File: src/rtl/ld_str_exec_unit.sv
// Load/store execution unit: one memory op in flight, result broadcast on the CDB.
// Define LDST_BYTE_OPS_EN to give LDB/STB true byte-lane semantics.
module ld_str_exec_unit #(
    parameter int unsigned data_width = 16,
    parameter int unsigned tag_width  = 3
) (
    input  logic                  clk,
    input  logic                  rst_n,
    input  logic                  flush,
    input  logic                  valid_in,
    input  logic [3:0]            opcode_in,
    input  logic [tag_width-1:0]  dest_in,
    input  logic [data_width-1:0] vbase_in,
    input  logic                  vbase_valid_in,
    input  logic [data_width-1:0] vsrc_in,
    input  logic                  vsrc_valid_in,
    input  logic [data_width-1:0] offset_in,
    output logic                  accept_out,
    output logic [data_width-1:0] mem_addr,
    output logic                  mem_read,
    output logic                  mem_write,
    output logic [data_width-1:0] mem_wdata,
    output logic [1:0]            mem_byte_enable,
    input  logic [data_width-1:0] mem_rdata,
    input  logic                  mem_resp,
    output logic                  cdb_valid,
    output logic [tag_width-1:0]  cdb_tag,
    output logic [data_width-1:0] cdb_data,
    input  logic                  cdb_grant,
    output logic                  busy
);

    localparam logic [3:0] OpLdb = 4'b0010;
    localparam logic [3:0] OpLdr = 4'b0110;
    localparam logic [3:0] OpStb = 4'b0011;
    localparam logic [3:0] OpStr = 4'b0111;

`ifdef LDST_BYTE_OPS_EN
    localparam bit ByteOpsEn = 1'b1;
`else
    localparam bit ByteOpsEn = 1'b0;
`endif

    typedef enum logic [1:0] {StIdle, StMem, StDrain, StBcast} state_e;

    state_e                state_q, state_d;
    logic                  is_store_q, is_store_d;
    logic                  is_byte_q, is_byte_d;
    logic [tag_width-1:0]  dest_q, dest_d;
    logic [data_width-1:0] vsrc_q, vsrc_d;
    logic [data_width-1:0] addr_q, addr_d;
    logic [data_width-1:0] data_q, data_d;

    logic                  is_load_op, is_store_op, entry_ready;
    logic [7:0]            rd_byte;
    logic [data_width-1:0] load_data, store_wdata;

    assign is_load_op  = (opcode_in == OpLdr) || (opcode_in == OpLdb);
    assign is_store_op = (opcode_in == OpStr) || (opcode_in == OpStb);
    assign entry_ready = valid_in && vbase_valid_in &&
                         (is_load_op || (is_store_op && vsrc_valid_in));

    assign rd_byte   = addr_q[0] ? mem_rdata[15:8] : mem_rdata[7:0];
    assign load_data = is_byte_q ? {{(data_width-8){rd_byte[7]}}, rd_byte} : mem_rdata;
    assign store_wdata = is_byte_q ? data_width'({vsrc_q[7:0], vsrc_q[7:0]}) : vsrc_q;

    always_ff @(posedge clk or negedge rst_n) begin
        if (!rst_n) begin
            state_q    <= StIdle;
            is_store_q <= 1'b0;
            is_byte_q  <= 1'b0;
            dest_q     <= '0;
            vsrc_q     <= '0;
            addr_q     <= '0;
            data_q     <= '0;
        end else begin
            state_q    <= state_d;
            is_store_q <= is_store_d;
            is_byte_q  <= is_byte_d;
            dest_q     <= dest_d;
            vsrc_q     <= vsrc_d;
            addr_q     <= addr_d;
            data_q     <= data_d;
        end
    end

    always_comb begin
        state_d    = state_q;
        is_store_d = is_store_q;
        is_byte_d  = is_byte_q;
        dest_d     = dest_q;
        vsrc_d     = vsrc_q;
        addr_d     = addr_q;
        data_d     = data_q;
        accept_out = 1'b0;

        unique case (state_q)
            StIdle: begin
                if (entry_ready && !flush) begin
                    accept_out = 1'b1;
                    is_store_d = is_store_op;
                    is_byte_d  = ByteOpsEn && ((opcode_in == OpLdb) || (opcode_in == OpStb));
                    dest_d     = dest_in;
                    vsrc_d     = vsrc_in;
                    addr_d     = vbase_in + offset_in;
                    state_d    = StMem;
                end
            end
            StMem: begin
                if (flush) begin
                    // A squashed request still owns the bus until memory answers.
                    state_d = mem_resp ? StIdle : StDrain;
                end else if (mem_resp) begin
                    data_d  = is_store_q ? vsrc_q : load_data;
                    state_d = StBcast;
                end
            end
            StDrain: begin
                if (mem_resp) state_d = StIdle;
            end
            StBcast: begin
                if (flush || cdb_grant) state_d = StIdle;
            end
            default: state_d = StIdle;
        endcase
    end

    always_comb begin
        mem_addr        = '0;
        mem_read        = 1'b0;
        mem_write       = 1'b0;
        mem_wdata       = '0;
        mem_byte_enable = 2'b00;
        cdb_valid       = 1'b0;
        cdb_tag         = '0;
        cdb_data        = '0;
        busy            = (state_q != StIdle);

        if (state_q == StMem || state_q == StDrain) begin
            mem_addr  = {addr_q[data_width-1:1], 1'b0};
            mem_read  = !is_store_q;
            mem_write = is_store_q;
            mem_wdata = is_store_q ? store_wdata : '0;
            if (is_byte_q) mem_byte_enable = addr_q[0] ? 2'b10 : 2'b01;
            else           mem_byte_enable = 2'b11;
        end

        if (state_q == StBcast) begin
            cdb_valid = 1'b1;
            cdb_tag   = dest_q;
            cdb_data  = data_q;
        end
    end

endmodule

File: config.mk
export PLATFORM = ihp-sg13g2
export DESIGN_NAME = ld_str_exec_unit
export DESIGN_NICKNAME = d
export VERILOG_FILES = /design/src/rtl/ld_str_exec_unit.sv
export SDC_FILE = /design/constraint.sdc
export NUM_CORES = 1
export LEC_CHECK = 0
export BUFFER_PORTS_ARGS = -buffer_cell sg13g2_buf_2
export CORE_ASPECT_RATIO = 1.4
export CORE_MARGIN = 20
export CORE_UTILIZATION = 51
export DETAILED_ROUTE_END_ITERATION = 12
export PLACE_DENSITY = 0.84
export RECOVER_POWER = 50
export SYNTH_ARGS = -nofsm -noshare
export SYNTH_HDL_FRONTEND = slang
export SYNTH_SLANG_ARGS = --single-unit
File: constraint.sdc
create_clock -name clk -period 2.1 [get_ports clk]
set_clock_uncertainty 0.2 [all_clocks]
set_input_delay 0.105 -clock clk [delete_from_list [all_inputs] [get_ports clk]]
set_output_delay 0.105 -clock clk [all_outputs]
set_load 0.05 [all_outputs]
==> key figures <==
Synthesis
  – Synth top area share: 0.4581
  – Top post-synthesis cells by count: 74 x and2_1, 53 x dfrbpq_1, 46 x a21oi_1
  – Avg Cell Area, Syn: around 16 sq um
  – Net Count, Synth: ~430
  – Most instantiated library cell after synthesis: and2_1
  – Cells after Synth: around 350
  – YS warnings: 1
  – Synth area leaders: dfrbpq_1 46%, and2_1 12%, mux2_1 9.0%, a21oi_1 7.4%, xnor2_1 6.1%
  – Predominant post-synthesis flop cell: dfrbpq_1
  – Synth cell types: 26
  – Synthesized flop and latch total: 53
  – Post-Synthesis Cell Area: 5668 sq um
  – Seq/Total Area, Yosys: 0.4581
  – Area leader, netlist: dfrbpq_1

Route
  – Pre-antenna DRT Iters: 4
  – Remaining antenna violation count: 0
  – Vias per cell: approximately 5.6
  – Routed wire length: 14,950 um
  – Initial drt markers: approximately 130
  – Wire per inst: 25.90 um
  – DRC Markers: 0
  – Via Count: 3,231

Clocking
  – Clk slew on worst S/H paths: 0.05 ns
  – CTS root buf: buf_4
  – CTS Buffer Depth: 2
  – Number of buffers created by CTS: 9
  – TritonCTS clock tree: done
  – H-tree levels: 3
  – Resized Gates After CTS: 0
  – # clock sinks: 53
  – Worst skew pair latency: roughly 0.23 ns

Timing
  – PnR worst setup slack: just over 0.05 ns
  – Setup TNS Final: 0 ns
  – Part of the cycle the worst path needs: 0.9756
  – Max-fanout violation count: 0
  – FMAX: between 0.4 and 0.5 GHz
  – Unrepaired setup endpoints after global routing: false
  – Endpoints failing hold: 0
  – Worst slew margin: 0.8885
  – Final min period: roughly 2 ns
  – Final setup viols: 0
  – Least-Margin Pin Slew: approximately 0.28 ns
  – Max Slew Vio Count: 0

Global route
  – Initial antenna violation count: 0
  – Largest net degree at the start of global routing: 9
  – Global-route wire length before repair: ~22,000 um
  – GRT Total Usage: 0.09734
  – Vias in the first global route: about 3,200
  – Total congestion overflow: 0

Critical path
  – Crit start category: input pin
  – Crit path required time: 2.01 ns
  – CP Class: input pin to flip-flop
  – Critical path fanouts, max: 2
  – Setup crit end kind: flip-flop
  – CP arrival: just under 2 ns

Place
  – Post-DP Area: roughly 7000 sq um
  – Dpl hpwl: ~11,000 um
  – Routability Congestion: 0.5671
  – Pre-CTS setup slack: between 0.15 and 0.2 ns
  – I/O Buffers: between 100 and 150

Floorplan
  – Initial core utilization: 0.5277
  – Row count: 32
  – Num ports: 137
  – Core Region: approximately 11,000 sq um
  – Chip Width: about 130 um
  – Tapcell Cnt: 0
  – Die H: 164.7 um
  – Die area: ~21,000 sq um

Hold path
  – Min-Delay Path Class: input pin to flip-flop

Power
  – Peak VDD IR: roughly 2.5 mV
  – Overall Power: roughly 0.0028 W
  – LEAKAGE: ~230 nW
  – Power Density: around 340 nW/um^2

Cells and area
  – Fraction of layout cells with a size suffix above 1: 0.2461
  – Ant diodes: 0
  – Core Util, Final: 0.7568
  – Area delta synth->final: 43.41%
  – Final net count: about 660
  – Filler instances: 450
  – Post-route design area: approximately 8100 sq um

Status
  – Status: finished clean

Run
  – Max_cap viols: 0
## per-stage QoR
stage	instances	hold slack [ns]
global route	577	0.01319
global placement	503	0.08811
finish	577	0.01594
floorplan	352	0.002008
detailed placement	503	0.09157
CTS	574	0.001976
## sequential cells by signal (all words and copies together) (netlist names)
signal,count
addr_q,15
data_q,16
dest_q,3
is_store_q,1
state_q,2
vsrc_q,16
## power breakdown
| group | switching [W] | internal [W] |
|---|---|---|
| clock | 0.000213 | 0.000162 |
| combinational | 0.000271 | 0.000313 |
| sequential | 0.000103 | 0.00172 |
## final timing paths
check                             start    endpoint  slack, ns  depth (start not counted)
max in group asynchronous         rst_n   data_q[1]       0.85                          4
min reg2reg                   addr_q[4]   addr_q[4]       0.11                          2
max reg2reg                  state_q[0]  state_q[1]       0.06                          7
min in group asynchronous         rst_n  data_q[11]       0.31                          2
min                        offset_in[3]   addr_q[3]       0.02                          4
max                           cdb_grant  state_q[1]       0.05                          8
## cell families (layout without fill, tap and decap cells)
group	after synthesis	in the layout	share of synthesized area
mux	28	28	0.08963
xor+xnor	31	31	0.07939
buf+inv	26	251	0.03105
simple gates	140	140	0.2170
compound gates	73	73	0.1235
other cells	1	1	0.001280
flops	53	53	0.4581
## cells in the final DEF, fill, tap and decap left out, drive strengths merged
master / count
mux2: 28
or2: 6
tielo: 1
inv: 10
a221oi: 2
nor4: 2
a21oi: 48
and2: 74
and3: 1
nand2b: 2
dlygate4sd3: 59
xor2: 7
nor3: 2
nor2: 29
xnor2: 24
nand4: 4
nand2: 9
a21o: 3
nand3: 8
nor2b: 2
dfrbpq: 53
nand3b: 1
o21ai: 17
a22oi: 3
buf: 182
## critical path, cell delays in order
cell and delay, ns:
dlygate4sd3_1 0.36, buf_2 0.09, o21ai_1 0.09, dlygate4sd3_1 0.40
nand3_1 0.09, dlygate4sd3_1 0.41, o21ai_1 0.04, dlygate4sd3_1 0.38
## timing repair
| item | in CTS | in global routing |
|---|---|---|
| setup endpoints to repair | 0 | 3 |
| endpoints found under the hold margin | 48 | 0 |
| setup buffers | 0 | 3 |
| hold buffers | 59 | 0 |
## layout make-up
class / count / area [sq um] / area share
Tie cell: 1 / 7.258 / 0.0008929
Multi-Input combinational cell: 272 / 2883 / 0.3547
Clock inverter: 3 / 16.33 / 0.002009
Sequential cell: 53 / 2596 / 0.3194
Timing Repair Buffer: 232 / 2457 / 0.3022
Clock buffer: 9 / 130.6 / 0.01607
Inverter: 7 / 38.10 / 0.004688
## routing by layer
| layer | track usage | vias up | wire (um) |
|---|---|---|---|
| Metal3 | 0.1242 | 86 | 5558 |
| Metal5 | 0 | - | 0 |
| Metal2 | 0.2805 | 1471 | 8901 |
| Metal4 | 0.003097 | 0 | 484 |
| Metal1 | - | 1674 | - |
(Power assumes the default switching activity.)
